==> src/rtl/muldiv_ctrl.sv <==
// muldiv_ctrl: control-side sequencer for the multicycle divider and multiplier.
// It launches DIV/MULT operations with a one-cycle start pulse, waits for the
// unit's done level, and writes the result into the architectural HI/LO
// registers. It also serves MTHI/MTLO moves directly from IDLE. While an
// operation is in flight the pipeline is stalled. Divide-by-zero and
// handshake timeouts raise sticky flags that only reset clears.
module muldiv_ctrl #(
    parameter int TIMEOUT = 64,
    parameter int CW      = 7
) (
    input  logic        Clock,
    input  logic        reset,
    input  logic        OpValid,
    input  logic [2:0]  Op,
    input  logic [31:0] OpA,
    input  logic [31:0] OpB,
    output logic [31:0] ArgA,
    output logic [31:0] ArgB,
    output logic        CtoD,
    output logic        CtoM,
    input  logic        DtoC,
    input  logic        MtoC,
    input  logic        DivZero,
    input  logic [31:0] DivHigh,
    input  logic [31:0] DivLow,
    input  logic [31:0] MulHigh,
    input  logic [31:0] MulLow,
    output logic        Stall,
    output logic [31:0] HiOut,
    output logic [31:0] LoOut,
    output logic        DivZeroExc,
    output logic        Timeout
);

    // Request codes
    localparam logic [2:0] OP_DIV  = 3'b001;
    localparam logic [2:0] OP_MULT = 3'b010;
    localparam logic [2:0] OP_MTHI = 3'b011;
    localparam logic [2:0] OP_MTLO = 3'b100;

    // Last counter value before the wait is abandoned. The counter is cleared
    // in the START state and is 0 on the first WAIT cycle, so reaching this
    // value means TIMEOUT cycles have been spent waiting.
    localparam logic [CW-1:0] CNT_LAST = CW'(TIMEOUT - 1);
    localparam logic [CW-1:0] CNT_ONE  = CW'(1);

    typedef enum logic [2:0] {
        ST_IDLE   = 3'd0,
        ST_DSTART = 3'd1,
        ST_DWAIT  = 3'd2,
        ST_MSTART = 3'd3,
        ST_MWAIT  = 3'd4
    } state_t;

    state_t        state_r;
    state_t        state_s;

    logic [CW-1:0] cnt_r;
    logic [CW-1:0] cnt_s;
    logic          cnt_hit_s;

    logic [31:0]   arg_a_r, arg_a_s;
    logic [31:0]   arg_b_r, arg_b_s;
    logic [31:0]   hi_r, hi_s;
    logic [31:0]   lo_r, lo_s;
    logic          ctod_r, ctod_s;
    logic          ctom_r, ctom_s;
    logic          stall_r, stall_s;
    logic          dz_exc_r, dz_exc_s;
    logic          timeout_r, timeout_s;

    assign cnt_hit_s = (cnt_r == CNT_LAST);

    // State register: reset returns to IDLE and abandons any in-flight op
    always_ff @(posedge Clock) begin
        if (!reset) begin
            state_r <= ST_IDLE;
        end else begin
            state_r <= state_s;
        end
    end

    // Next-state logic: requests are only accepted in IDLE; a wait ends on done or timeout
    always_comb begin
        state_s = state_r;
        case (state_r)
            ST_IDLE: begin
                if (OpValid && (Op == OP_DIV)) begin
                    state_s = ST_DSTART;
                end else if (OpValid && (Op == OP_MULT)) begin
                    state_s = ST_MSTART;
                end else begin
                    state_s = ST_IDLE;
                end
            end
            ST_DSTART: begin
                state_s = ST_DWAIT;
            end
            ST_DWAIT: begin
                if (DtoC || cnt_hit_s) begin
                    state_s = ST_IDLE;
                end else begin
                    state_s = ST_DWAIT;
                end
            end
            ST_MSTART: begin
                state_s = ST_MWAIT;
            end
            ST_MWAIT: begin
                if (MtoC || cnt_hit_s) begin
                    state_s = ST_IDLE;
                end else begin
                    state_s = ST_MWAIT;
                end
            end
            default: begin
                state_s = ST_IDLE;
            end
        endcase
    end

    // Output logic: next values of every registered output and of the wait counter
    always_comb begin
        arg_a_s   = arg_a_r;
        arg_b_s   = arg_b_r;
        hi_s      = hi_r;
        lo_s      = lo_r;
        dz_exc_s  = dz_exc_r;
        timeout_s = timeout_r;
        cnt_s     = cnt_r;
        // Start pulses and stall are Moore decodes of the upcoming state, so the
        // start pulse lasts exactly the one START cycle and stall falls in the
        // same cycle HI/LO take the result.
        ctod_s    = (state_s == ST_DSTART);
        ctom_s    = (state_s == ST_MSTART);
        stall_s   = (state_s != ST_IDLE);
        case (state_r)
            ST_IDLE: begin
                if (OpValid) begin
                    case (Op)
                        OP_DIV, OP_MULT: begin
                            arg_a_s = OpA;
                            arg_b_s = OpB;
                        end
                        OP_MTHI: begin
                            hi_s = OpA;
                        end
                        OP_MTLO: begin
                            lo_s = OpA;
                        end
                        default: begin
                            hi_s = hi_r;
                        end
                    endcase
                end else begin
                    cnt_s = cnt_r;
                end
            end
            ST_DSTART, ST_MSTART: begin
                cnt_s = {CW{1'b0}};
            end
            ST_DWAIT: begin
                // Done takes priority over a timeout landing on the same edge
                if (DtoC) begin
                    if (DivZero) begin
                        dz_exc_s = 1'b1;
                    end else begin
                        hi_s = DivHigh;
                        lo_s = DivLow;
                    end
                end else if (cnt_hit_s) begin
                    timeout_s = 1'b1;
                end else begin
                    cnt_s = cnt_r + CNT_ONE;
                end
            end
            ST_MWAIT: begin
                // The divider's zero flag has no meaning for a multiply
                if (MtoC) begin
                    hi_s = MulHigh;
                    lo_s = MulLow;
                end else if (cnt_hit_s) begin
                    timeout_s = 1'b1;
                end else begin
                    cnt_s = cnt_r + CNT_ONE;
                end
            end
            default: begin
                cnt_s = {CW{1'b0}};
            end
        endcase
    end

    // Output registers: reset clears all architectural state and sticky flags
    always_ff @(posedge Clock) begin
        if (!reset) begin
            arg_a_r   <= 32'd0;
            arg_b_r   <= 32'd0;
            hi_r      <= 32'd0;
            lo_r      <= 32'd0;
            ctod_r    <= 1'b0;
            ctom_r    <= 1'b0;
            stall_r   <= 1'b0;
            dz_exc_r  <= 1'b0;
            timeout_r <= 1'b0;
            cnt_r     <= {CW{1'b0}};
        end else begin
            arg_a_r   <= arg_a_s;
            arg_b_r   <= arg_b_s;
            hi_r      <= hi_s;
            lo_r      <= lo_s;
            ctod_r    <= ctod_s;
            ctom_r    <= ctom_s;
            stall_r   <= stall_s;
            dz_exc_r  <= dz_exc_s;
            timeout_r <= timeout_s;
            cnt_r     <= cnt_s;
        end
    end

    assign ArgA       = arg_a_r;
    assign ArgB       = arg_b_r;
    assign CtoD       = ctod_r;
    assign CtoM       = ctom_r;
    assign Stall      = stall_r;
    assign HiOut      = hi_r;
    assign LoOut      = lo_r;
    assign DivZeroExc = dz_exc_r;
    assign Timeout    = timeout_r;

endmodule

==> config.mk <==
export PLATFORM = asap7
export DESIGN_NAME = muldiv_ctrl
export DESIGN_NICKNAME = d
export VERILOG_FILES = /design/src/rtl/muldiv_ctrl.sv
export SDC_FILE = /design/constraint.sdc
export NUM_CORES = 1
export LEC_CHECK = 0
export ABC_AREA = 1
export BUFFER_PORTS_ARGS = -buffer_cell BUFx2_ASAP7_75t_R
export CORE_ASPECT_RATIO = 0.75
export CORE_MARGIN = 1
export CORE_UTILIZATION = 57
export CORNER = TC
export CTS_BUF_LIST = BUFx4_ASAP7_75t_R BUFx8_ASAP7_75t_R
export DETAILED_ROUTE_END_ITERATION = 8
export GPL_TIMING_DRIVEN = 0
export PLACE_DENSITY = 0.95
export SLEW_MARGIN = 20
export SYNTH_ARGS = -nofsm -noshare
export SYNTH_HDL_FRONTEND = slang
export SYNTH_SLANG_ARGS = --single-unit
==> constraint.sdc <==
# times in ps, capacitances in fF
create_clock -name Clock -period 370 [get_ports Clock]
set_input_delay 0 -clock Clock [delete_from_list [all_inputs] [get_ports Clock]]
set_output_delay 0 -clock Clock [all_outputs]
set_load 2 [all_outputs]
==> Implementation_results.wiki, run 1 <==
{| class="wikitable"
! Metric !! Value
|-
| Yosys top cell by area || DFFHQNx1
|-
| Final core occ || 90.2%
|-
| Sum of routed wire segments on M2 || 1.46 mm
|-
| Clock Sink Count || 143
|-
| Post-DR wirelength/cell || 2.61 um
|-
| Die width || 19.2 um
|-
| PnR worst setup slack || 16.7 ps
|-
| Highest achievable clock rate || 2830 MHz
|-
| CTS H-tree depth || 4
|-
| R2r startpoint || state_r[1]$_SDFF_PN0_
|-
| M3 wirelength from detailed routing || 2.71 mm
|-
| DRC errors left || 0
|-
| Final Instance Area || 196 um^2
|-
| Post-CTS Setup Bufs || 0
|-
| RSZ-0062 raised after global routing || no
|-
| Crit-path max FO || 10
|-
| Number of synthesized register bits || 143
|-
| Final clock skew || 4.76 ps
|-
| Status || complete, no violations
|-
| Synthesized instance count || 1066
|-
| Synthesized net count || 1267
|-
| M2 track demand over resource in global routing || 36.6%
|-
| Vias per std cell || 7.15
|-
| Maximum number of pins on one net before global-route repair || 17
|-
| Via count of the first global-routing pass || 12301
|-
| Clock tree from TritonCTS || built
|-
| Area of the mapped netlist || 127 um^2
|-
| Quantity of gates resized following cts || 0
|-
| CTS Buffer Depth || 2
|-
| Worst-path cell with the longest stage delay || DFFHQNx1
|-
| Clock transition at the registers of the reported paths || 20 ps
|-
| # diodes || 0
|-
| Remaining number of nets flagged by the antenna check after routing || 0
|-
| Slew Limit Headroom || 65.9%
|-
| Register-to-Register Path Depth || 11
|-
| Setup WS pre-CTS || 73.2 ps
|-
| Gr ovfl total || 0
|-
| Grt M4 use || 7.81%
|-
| Series of cell instances along the critical path || INVx2 > BUFx2 > BUFx2 > AND4x1 > NOR2x1 > BUFx2 > NAND2x1 > BUFx2 > OAI21x1 > BUFx2 > NOR2x1
|-
| Worst R2R End || LoOut[2]$_SDFFE_PN0P_
|-
| Total setup violations reported at the end of the flow || 0
|-
| Endpoint arrival time on the critical path || 421 ps
|-
| Fraction of post-synthesis cell area in the top cell type by area || 32.9%
|-
| Proportion of synthesized chip area in sequential cells || 32.9%
|-
| Worst supply voltage drop on vdd || 0.00367 V
|-
| TritonCTS buffer count || 17
|-
| Slew Limit Fails || 0
|-
| M4 WL post-DR || 794 um
|-
| Top Usage Layer GRT || M3
|-
| Final weighted congestion in routability-driven placement || 0.596
|-
| Mean instance size in the synthesized netlist || 0.119 um^2
|-
| Final critical-path required period || 353 ps
|-
| Number of detailed-route iterations in the first pass || 4
|-
| Required arrival time at the worst endpoint || 437 ps
|-
| Leakage power figure || 188 nW
|-
| Cell repeated most along the worst path || BUFx2
|-
| Endpoint kind of the worst setup timing path || flip-flop
|-
| Worst setup path category || flip-flop to flip-flop
|-
| Buffers on Ports || 332
|-
| Sink of the worst hold path || LoOut[0]$_SDFFE_PN0P_
|-
| Final setup TNS || 0 ps
|-
| Post-layout net count || 2145
|-
| Worst hold stages || 5
|-
| Starting density of the core || 58.2%
|-
| Number of max-cap violations || 0
|-
| Period utilisation layout || 95.5%
|-
| Library cells used by synthesis || 26
|-
| DP HPWL || 2.78 mm
|-
| Clock Latency Late Sink || 81 ps
|-
| Yosys warnings || 1
|-
| Die Outline Area || 287 um^2
|-
| Power density relative to cell area || 6860 nW/um^2
|-
| Synth top area cells || DFFHQNx1 (33%), OAI21x1 (12%), NOR2x1 (10%)
|-
| Iteration-0 DRC Markers || 257
|-
| Routed vias || 14657
|-
| Clock Tree Root || BUFx4
|-
| Fraction of layout instances using a drive strength above 1 || 57.2%
|-
| Register-to-register setup slack || 17 ps
|-
| I/O pin total || 334
|-
| Wire length of the first global-routing pass || 6.64 mm
|-
| DIE HEIGHT || 14.9 um
|-
| Final wirelength || 5.36 mm
|-
| Type of the tightest min-delay check || input port to flip-flop
|-
| Hold path start || reset
|-
| Relative area change from synthesis to final layout || 54.9%
|-
| Core box area || 218 um^2
|-
| Placed standard-cell area || 154 um^2
|-
| Launching element of the worst setup path || state_r[1]$_SDFF_PN0_
|-
| Startpoint type of the worst setup path || flip-flop
|-
| Total count of hold-check failures in the final report || 0
|-
| Slew at the pin closest to its max-slew limit || 109 ps
|-
| Largest stage delay on the critical path || 76 ps
|-
| Number of placement rows || 47
|-
| GR Util M3 || 39.1%
|-
| GRT Overall Usage || 18.7%
|}
-- power by group --
group          leakage, nW  switching (mW)  internal, mW  total, mW
Sequential            31.9          0.0238         0.504      0.528
Combinational          151           0.215         0.217      0.433
Clock                 5.58           0.206         0.180      0.387
Total                  188           0.445         0.902       1.35
-- cell usage after synthesis (all sizes together) --
| cell | n |
|---|---|
| OR3 | 3 |
| NOR3 | 1 |
| AOI21 | 75 |
| DFFHQN | 143 |
| AND4 | 64 |
| BUF | 76 |
| AO21 | 3 |
| OAI21 | 133 |
| NOR2 | 152 |
| OR2 | 1 |
| AND3 | 2 |
| AND2 | 136 |
| NAND2 | 86 |
| XOR2 | 3 |
| OA21 | 2 |
| NAND3 | 35 |
| INV | 151 |
-- placed cells by master, fill, tap and decap left out, types with 5 or more instances in the layout --
master    instances
AND2x2          136
AND4x1           64
AOI21x1          75
BUFx2           892
BUFx3            21
BUFx6f           15
BUFx8            17
DFFHQNx1        143
INVx1           148
INVx2             5
NAND2x1          81
NAND2x2           5
NAND3x1          34
NOR2x1          150
OAI21x1         133
-- worst max-delay path, delay by kind of cell, from the launching register on --
| kind | cells | cell delay [ps] |
|---|---|---|
| AND/OR/NAND/NOR | 4 | 75 |
| AO/OA/AOI/OAI | 1 | 9 |
| flip-flops | 1 | 76 |
| buffers and inverters | 6 | 175 |
-- kinds of logic after synthesis --
logic type	after synthesis	share of synthesized area [%]
AOI/OAI and AO/OA	213	19.5
xor gates and xnor gates	3	0.379
buffers and inverters	227	10.9
DFF	143	32.9
and+or+nand+nor	480	36.3
-- worst max-delay path by stage --
| stage | end | slack [ps] |
|---|---|---|
| 3_5_place_dp | HiOut[10]$_SDFFE_PN0P_ | 73 |
| 4_1_cts | LoOut[2]$_SDFFE_PN0P_ | 32 |
| 5_1_grt | LoOut[2]$_SDFFE_PN0P_ | 8 |
| 3_3_place_gp | HiOut[8]$_SDFFE_PN0P_ | 76 |
| 2_1_floorplan | ArgA[11]$_SDFFE_PN0P_ | 105 |
| 6_report | LoOut[2]$_SDFFE_PN0P_ | 17 |
-- area by class of cell --
| type | instances | area, um^2 |
|---|---|---|
| multi-input cells | 696 | 71.3 |
| repair buffers | 859 | 62.6 |
| flip-flops and latches | 143 | 41.7 |
| fillers | 705 | 21.4 |
| plain buffers | 76 | 7.23 |
| inverters | 151 | 6.65 |
| clock buffers | 19 | 3.18 |
| well taps | 94 | 2.74 |
| clock inverters | 12 | 1.08 |
-- metal layers --
| layer | vias up | share of wire [%] |
|---|---|---|
| M3 | 1618 | 51 |
| M5 | 4 | 7.3 |
| M1 | 5118 | - |
| M2 | 7512 | 27 |
| M7 | - | 0.056 |
| M4 | 403 | 15 |
| M6 | 2 | 0 |
-- flip-flops by register name, summed over array words and instances (netlist names), 3 cells and up --
name	cells
LoOut	32
state_r	3
cnt_r	7
ArgA	32
HiOut	32
ArgB	32
-- through the flow --
stage / std cells / hold slack [ps] / total power, mW
after floorplan: 1066 / 6.20 / 0.749
after global placement: 1492 / 24.5 / 0.846
after detailed placement: 1492 / 25.1 / 0.851
after CTS: 1830 / -23.5 / 1.26
after global routing: 2050 / 1.10 / 1.36
final: 2050 / 1.99 / 1.35
-- repair_timing --
item                                    4_1_cts  5_1_grt
hold buffers                                307      220
hold endpoints to repair                    143       60
endpoints found under the setup margin        0        0
Note: power is estimated with default switching activity, not from simulation.
==> inputs of run 2 (changes only) <==
--- a/config.mk
+++ b/config.mk
@@ -15,6 +15,7 @@
 export DETAILED_ROUTE_END_ITERATION = 8
 export GPL_TIMING_DRIVEN = 0
 export PLACE_DENSITY = 0.95
+export RECOVER_POWER = 50
 export SLEW_MARGIN = 20
 export SYNTH_ARGS = -nofsm -noshare
 export SYNTH_HDL_FRONTEND = slang
==> run 2 against run 1 <==
  * Setup slack gained 3.9 ps
  * Die area is the same
  * Register-to-register slack gained 4 ps
  * Sequential power is essentially flat
  * Critical path depth is the same
  * Clock skew shrank 0.21 ps
  * Global-route usage is the same
  * First-iteration DRC count grew 8.2%
  * Design area is essentially flat
  * Power is essentially flat
  * Clock power is essentially flat
  * Via count shrank 0.12%
  * Largest cell class unchanged
==> Implementation_results.wiki, run 2 (synthesis gave the netlist of run 1 again) <==
{| class="wikitable"
! Metric !! Value
|-
| Worst setup path category || flip-flop to flip-flop
|-
| M4 WL post-DR || 803 um (+1.1%)
|-
| Relative area change from synthesis to final layout || 54.7% (about the same)
|-
| Slew at the pin closest to its max-slew limit || 121 ps (+12.1 ps)
|-
| Final critical-path required period || 349 ps (-3.92 ps)
|-
| Sum of routed wire segments on M2 || 1.45 mm (-0.62%)
|-
| DIE HEIGHT || 14.9 um (unchanged)
|-
| Clock Sink Count || 143 (unchanged)
|-
| PnR worst setup slack || 20.6 ps (+3.92 ps)
|-
| Status || complete, no violations
|-
| Register-to-register setup slack || 21 ps (+4 ps)
|-
| Sink of the worst hold path || HiOut[5]$_SDFFE_PN0P_
|-
| Quantity of gates resized following cts || 0 (unchanged)
|-
| Type of the tightest min-delay check || input port to flip-flop
|-
| Core box area || 218 um^2 (unchanged)
|-
| Clock Tree Root || BUFx4
|-
| Filler cell count || 705 (unchanged)
|-
| Commonest cells after routing, fill and taps aside || BUFx2 (892), NOR2x1 (151), INVx1 (148)
|-
| Final clock skew || 4.55 ps (-0.206 ps)
|-
| Fraction of layout instances using a drive strength above 1 || 57.1% (-0.10 points)
|-
| Number of max-cap violations || 0 (unchanged)
|-
| Maximum number of pins on one net before global-route repair || 17 (unchanged)
|-
| Gr ovfl total || 0 (unchanged)
|-
| Endpoint arrival time on the critical path || 417 ps (-4 ps)
|-
| Number of buffers added to fix hold violations after cts || 307 (unchanged)
|-
| Hold path start || DivHigh[5]
|-
| Total setup violations reported at the end of the flow || 0 (unchanged)
|-
| Worst supply voltage drop on vdd || 0.00367 V (about the same)
|-
| Highest achievable clock rate || 2860 MHz (+1.1%)
|-
| Endpoint kind of the worst setup timing path || flip-flop
|-
| # diodes || 0 (unchanged)
|-
| Startpoint type of the worst setup path || flip-flop
|-
| Number of placement rows || 47 (unchanged)
|-
| Register-to-Register Path Depth || 11 (unchanged)
|-
| Period utilisation layout || 94.4% (-1.1 points)
|-
| Most common cell after layout, fill and taps aside || BUFx2
|-
| CTS H-tree depth || 4 (unchanged)
|-
| Power density relative to cell area || 6860 nW/um^2 (about the same)
|-
| Worst R2R End || ArgA[0]$_SDFFE_PN0P_
|-
| M3 wirelength from detailed routing || 2.71 mm (+0.22%)
|-
| I/O pin total || 334 (unchanged)
|-
| DP HPWL || 2.78 mm (unchanged)
|-
| Vias per std cell || 7.14 (-0.12%)
|-
| Leakage power figure || 188 nW (-0.12%)
|-
| Final weighted congestion in routability-driven placement || 0.596 (unchanged)
|-
| Required arrival time at the worst endpoint || 438 ps (about the same)
|-
| RSZ-0062 raised after global routing || no
|-
| TritonCTS buffer count || 17 (unchanged)
|-
| Via count of the first global-routing pass || 12301 (unchanged)
|-
| Routed vias || 14639 (-0.12%)
|-
| Total count of hold-check failures in the final report || 0 (unchanged)
|-
| Die width || 19.2 um (unchanged)
|-
| Post-CTS Setup Bufs || 0 (unchanged)
|-
| Slew Limit Headroom || 62.1% (-3.8 points)
|-
| Number of detailed-route iterations in the first pass || 5 (+1)
|-
| Die Outline Area || 287 um^2 (unchanged)
|-
| CTS Buffer Depth || 2 (unchanged)
|-
| Post-layout net count || 2145 (unchanged)
|-
| Clock Latency Late Sink || 81 ps (about the same)
|-
| DRC errors left || 0 (unchanged)
|-
| Slew Limit Fails || 0 (unchanged)
|-
| Worst hold stages || 7 (+2)
|-
| Remaining number of nets flagged by the antenna check after routing || 0 (unchanged)
|-
| Starting density of the core || 58.2% (unchanged)
|-
| Setup WS pre-CTS || 73.2 ps (unchanged)
|-
| Crit-path max FO || 10 (unchanged)
|-
| Final setup TNS || 0 ps (unchanged)
|-
| Wire length of the first global-routing pass || 6.64 mm (unchanged)
|-
| Final wirelength || 5.36 mm (+0.11%)
|-
| GRT Overall Usage || 18.7% (unchanged)
|-
| Clock transition at the registers of the reported paths || 18 ps (-2 ps)
|-
| R2r startpoint || state_r[1]$_SDFF_PN0_
|-
| Buffers on Ports || 332 (unchanged)
|-
| Clock tree from TritonCTS || built
|-
| Post-DR wirelength/cell || 2.62 um (+0.11%)
|-
| Iteration-0 DRC Markers || 278 (+8.2%)
|}
-- run 2: cell count changes in the layout (fill, tap and decap cells not counted) --
cell / previous run / this run
NAND3x2: 1 / 0
NAND3x1: 34 / 35
NOR2x1: 150 / 151
NOR2x2: 2 / 1
-- run 2: area by class of cell --
type	instances	area [um^2]	area share, %
timing repair buffer	859	62.6	31.9
tap	94	2.74	1.40
clock inverter	12	1.08	0.550
sequential	143	41.7	21.2
buffer	76	7.23	3.68
clock buffer	19	3.18	1.62
multi-input combinational	696	71.1	36.2
inverter	151	6.65	3.39
-- run 2: through the flow --
step,hold slack [ps],std cells,cell area (um^2),utilization (%),total power [mW]
detailed placement,25.1,1492,154,70.6,0.851
floorplan,6.20,1066,127,-,0.749
global route,1.10,2050,196,90.1,1.36
finish,1.83,2050,196,90.1,1.35
CTS,-23.5,1830,180,82.8,1.26
global placement,24.5,1492,154,70.6,0.846
-- run 2: metal layers --
metal,part of all wire [%],GRT usage (%)
M7,0.056,0
M6,0,0
M5,7.2,7.33
M4,15,7.81
M3,51,39.1
M2,27,36.6
-- run 2: how the worst max path moves through the flow --
| stage | start | end | depth (start not counted) |
|---|---|---|---|
| CTS | state_r[1]$_SDFF_PN0_ | LoOut[2]$_SDFFE_PN0P_ | 11 |
| finish | state_r[1]$_SDFF_PN0_ | ArgA[0]$_SDFFE_PN0P_ | 11 |
| floorplan | state_r[1]$_SDFF_PN0_ | ArgA[11]$_SDFFE_PN0P_ | 9 |
| global placement | state_r[1]$_SDFF_PN0_ | HiOut[8]$_SDFFE_PN0P_ | 8 |
| detailed placement | state_r[1]$_SDFF_PN0_ | HiOut[10]$_SDFFE_PN0P_ | 8 |
| global route | state_r[1]$_SDFF_PN0_ | ArgB[15]$_SDFFE_PN0P_ | 11 |
-- run 2: worst max-delay path: stages, from the launching register on --
cell and delay [ps]:
DFFHQNx1 76, NAND2x2 33, NOR2x1 27, NAND2x2 20, NOR2x1 23, INVx1 21
BUFx6f 29, BUFx6f 28, OAI21x1 13, BUFx2 24, AOI21x1 12, BUFx2 22
-- run 2: power breakdown --
group	switching (mW)	total [mW]	internal, mW
clock network	0.206	0.386	0.180
logic	0.215	0.433	0.217
registers	0.0237	0.528	0.504
total	0.445	1.35	0.902
==> inputs of run 3 (changes only) <==
==> constraint.sdc (replaced) <==
# times in ps, capacitances in fF
create_clock -name Clock -period 440 [get_ports Clock]
set_input_delay 0 -clock Clock [delete_from_list [all_inputs] [get_ports Clock]]
set_output_delay 0 -clock Clock [all_outputs]
set_load 2 [all_outputs]
==> run 3 against run 2 <==
  * Critical path type unchanged
  * Via count rose by 0.67%
  * Flip-flop and latch count did not move
  * Die area is the same
  * Utilization is essentially flat
  * Register-to-register slack better by 61 ps
==> Implementation_results.wiki, run 3 (synthesis gave the netlist of run 1 again) <==
{| class="wikitable"
! Metric !! Value
|-
| Top layer used by detailed routing || M7
|-
| Maximum number of pins on one net before global-route repair || 17 (unchanged)
|-
| DP HPWL || 2.78 mm (unchanged)
|-
| RSZ-0062 raised after global routing || no
|-
| Placed insts || 1492 (unchanged)
|-
| Worst supply voltage drop on vdd || 0.00308 V (-16%)
|-
| Slew at the pin closest to its max-slew limit || 123 ps (+1.78 ps)
|-
| Worst-path cell with the longest stage delay || DFFHQNx1
|-
| Number of detailed-route iterations in the first pass || 5 (unchanged)
|-
| Remaining number of nets flagged by the antenna check after routing || 0 (unchanged)
|-
| Clock tree from TritonCTS || built
|-
| Number of buffers added to fix hold violations after cts || 307 (unchanged)
|-
| Leakage power figure || 188 nW (about the same)
|-
| Buffers on Ports || 332 (unchanged)
|-
| Slew Limit Headroom || 61.6% (-0.56 points)
|-
| Iteration-0 DRC Markers || 283 (+1.8%)
|-
| Commonest cells after routing, fill and taps aside || BUFx2 (892), NOR2x1 (150), INVx1 (149)
|-
| Largest stage delay on the critical path || 70 ps (-6 ps)
|-
| Crit-path max FO || 10 (unchanged)
|-
| Final weighted congestion in routability-driven placement || 0.596 (unchanged)
|-
| I/O pin total || 334 (unchanged)
|-
| Total buffers and inverters traversed by the critical path || 5 (unchanged)
|-
| Post-CTS Setup Bufs || 0 (unchanged)
|-
| Post-layout net count || 2145 (unchanged)
|-
| M3 wirelength from detailed routing || 2.71 mm (about the same)
|-
| Core box area || 218 um^2 (unchanged)
|-
| Die Outline Area || 287 um^2 (unchanged)
|-
| Count of non-filler cells in the finished layout || 2050 (unchanged)
|-
| Startpoint type of the worst setup path || flip-flop
|-
| Number of placement rows || 47 (unchanged)
|-
| Slew Limit Fails || 0 (unchanged)
|-
| Series of cell instances along the critical path || NAND2x1 > NOR2x2 > NAND2x1 > NOR2x1 > INVx1 > BUFx6f > BUFx6f > OAI21x1 > BUFx2 > AOI21x1 > BUFx2
|-
| Final clock skew || 4.55 ps (-0.00301 ps)
|-
| Most common cell after layout, fill and taps aside || BUFx2
|-
| GRT Overall Usage || 18.7% (unchanged)
|-
| Quantity of gates resized following cts || 0 (unchanged)
|-
| Routed vias || 14737 (+0.67%)
|-
| Placed standard-cell area || 154 um^2 (unchanged)
|-
| Period utilisation layout || 81.4% (-13 points)
|-
| DRC errors left || 0 (unchanged)
|-
| Post-DR wirelength/cell || 2.62 um (+0.13%)
|-
| Endpoint arrival time on the critical path || 426 ps (+9 ps)
|-
| Clock Tree Root || BUFx4
|-
| Die width || 19.2 um (unchanged)
|-
| Highest achievable clock rate || 2790 MHz (-2.5%)
|-
| Vias per std cell || 7.19 (+0.67%)
|-
| M4 WL post-DR || 825 um (+2.7%)
|-
| Sum of routed wire segments on M2 || 1.44 mm (-1.2%)
|-
| Required arrival time at the worst endpoint || 508 ps (+70 ps)
|-
| Type of the tightest min-delay check || input port to flip-flop
|-
| Total count of hold-check failures in the final report || 0 (unchanged)
|-
| Category of cells accounting for the largest share of critical-path delay || buffers and inverters
|-
| Power density relative to cell area || 5770 nW/um^2 (-16%)
|-
| Relative area change from synthesis to final layout || 54.7% (about the same)
|-
| Final Instance Area || 196 um^2 (about the same)
|-
| Final wirelength || 5.37 mm (+0.13%)
|-
| Clock Sink Count || 143 (unchanged)
|-
| Final setup TNS || 0 ps (unchanged)
|-
| Status || complete, no violations
|-
| Worst setup path category || flip-flop to flip-flop
|-
| CTS H-tree depth || 4 (unchanged)
|-
| DIE HEIGHT || 14.9 um (unchanged)
|-
| Via count of the first global-routing pass || 12301 (unchanged)
|-
| Endpoint kind of the worst setup timing path || flip-flop
|-
| Starting density of the core || 58.2% (unchanged)
|-
| Final critical-path required period || 358 ps (+8.85 ps)
|-
| Number of max-cap violations || 0 (unchanged)
|-
| # diodes || 0 (unchanged)
|-
| Gr ovfl total || 0 (unchanged)
|-
| Wire length of the first global-routing pass || 6.64 mm (unchanged)
|-
| Clock Latency Late Sink || 81 ps (about the same)
|-
| Filler cell count || 706 (+0.14%)
|-
| Total setup violations reported at the end of the flow || 0 (unchanged)
|-
| TritonCTS buffer count || 17 (unchanged)
|-
| Clock transition at the registers of the reported paths || 20 ps (+2 ps)
|-
| Fraction of layout instances using a drive strength above 1 || 57.0% (-0.10 points)
|-
| CTS Buffer Depth || 2 (unchanged)
|}
[run 3: cell types whose count changed in the layout (fill, tap and decap cells not counted)]
cell	delta
NAND2x2	-2
INVx2	-1
NAND2x1	+2
INVx1	+1
NOR2x2	+1
NOR2x1	-1
[run 3: final timing paths]
kind | startpoint | end | slack [ps] | cells past startpoint
worst min register to register | Timeout$_SDFFE_PN0P_ | Timeout$_SDFFE_PN0P_ | 62 | 1
worst max-delay path | state_r[1]$_SDFF_PN0_ | ArgA[0]$_SDFFE_PN0P_ | 82 | 11
worst min-delay path | reset | LoOut[0]$_SDFFE_PN0P_ | 1 | 5
worst max register to register | state_r[1]$_SDFF_PN0_ | ArgA[0]$_SDFFE_PN0P_ | 82 | 11
[run 3: layer usage]
metal | vias to the layer above | track usage, %
M7 | - | 0
M6 | 2 | 0
M5 | 6 | 7.33
M4 | 434 | 7.81
M3 | 1721 | 39.1
M2 | 7455 | 36.6
M1 | 5119 | -
[run 3: tightest hold or removal path: cells and delay by family]
family	cells	cell delay, ps
buffers and inverters	3	75
and+or+nand+nor	1	8
AOI/OAI and AO/OA	1	9
[run 3: through the flow]
step | hold slack (ps) | worst slack (ps) | total power, mW | util [%]
4_1_cts | -23.5 | 102 | 1.06 | 82.8
5_1_grt | 1.10 | 73.4 | 1.15 | 90.1
2_1_floorplan | 6.20 | 175 | 0.630 | -
6_report | 1.46 | 81.8 | 1.13 | 90.1
3_5_place_dp | 25.1 | 143 | 0.715 | 70.6
3_3_place_gp | 24.5 | 146 | 0.712 | 70.6
[run 3: report_power, final]
group	internal (mW)	switching, mW	total (mW)
Combinational	0.182	0.181	0.364
Sequential	0.424	0.0199	0.444
Clock	0.152	0.173	0.325
Total	0.758	0.374	1.13
[run 3: cell type report]
| class | count | area, um^2 | area share (%) |
|---|---|---|---|
| plain buffers | 76 | 7.23 | 3.69 |
| clock inverters | 12 | 1.08 | 0.550 |
| repair buffers | 859 | 62.6 | 31.9 |
| well taps | 94 | 2.74 | 1.40 |
| flip-flops and latches | 143 | 41.7 | 21.2 |
| clock buffers | 19 | 3.18 | 1.62 |
| inverters | 151 | 6.63 | 3.38 |
| multi-input cells | 696 | 71.0 | 36.2 |
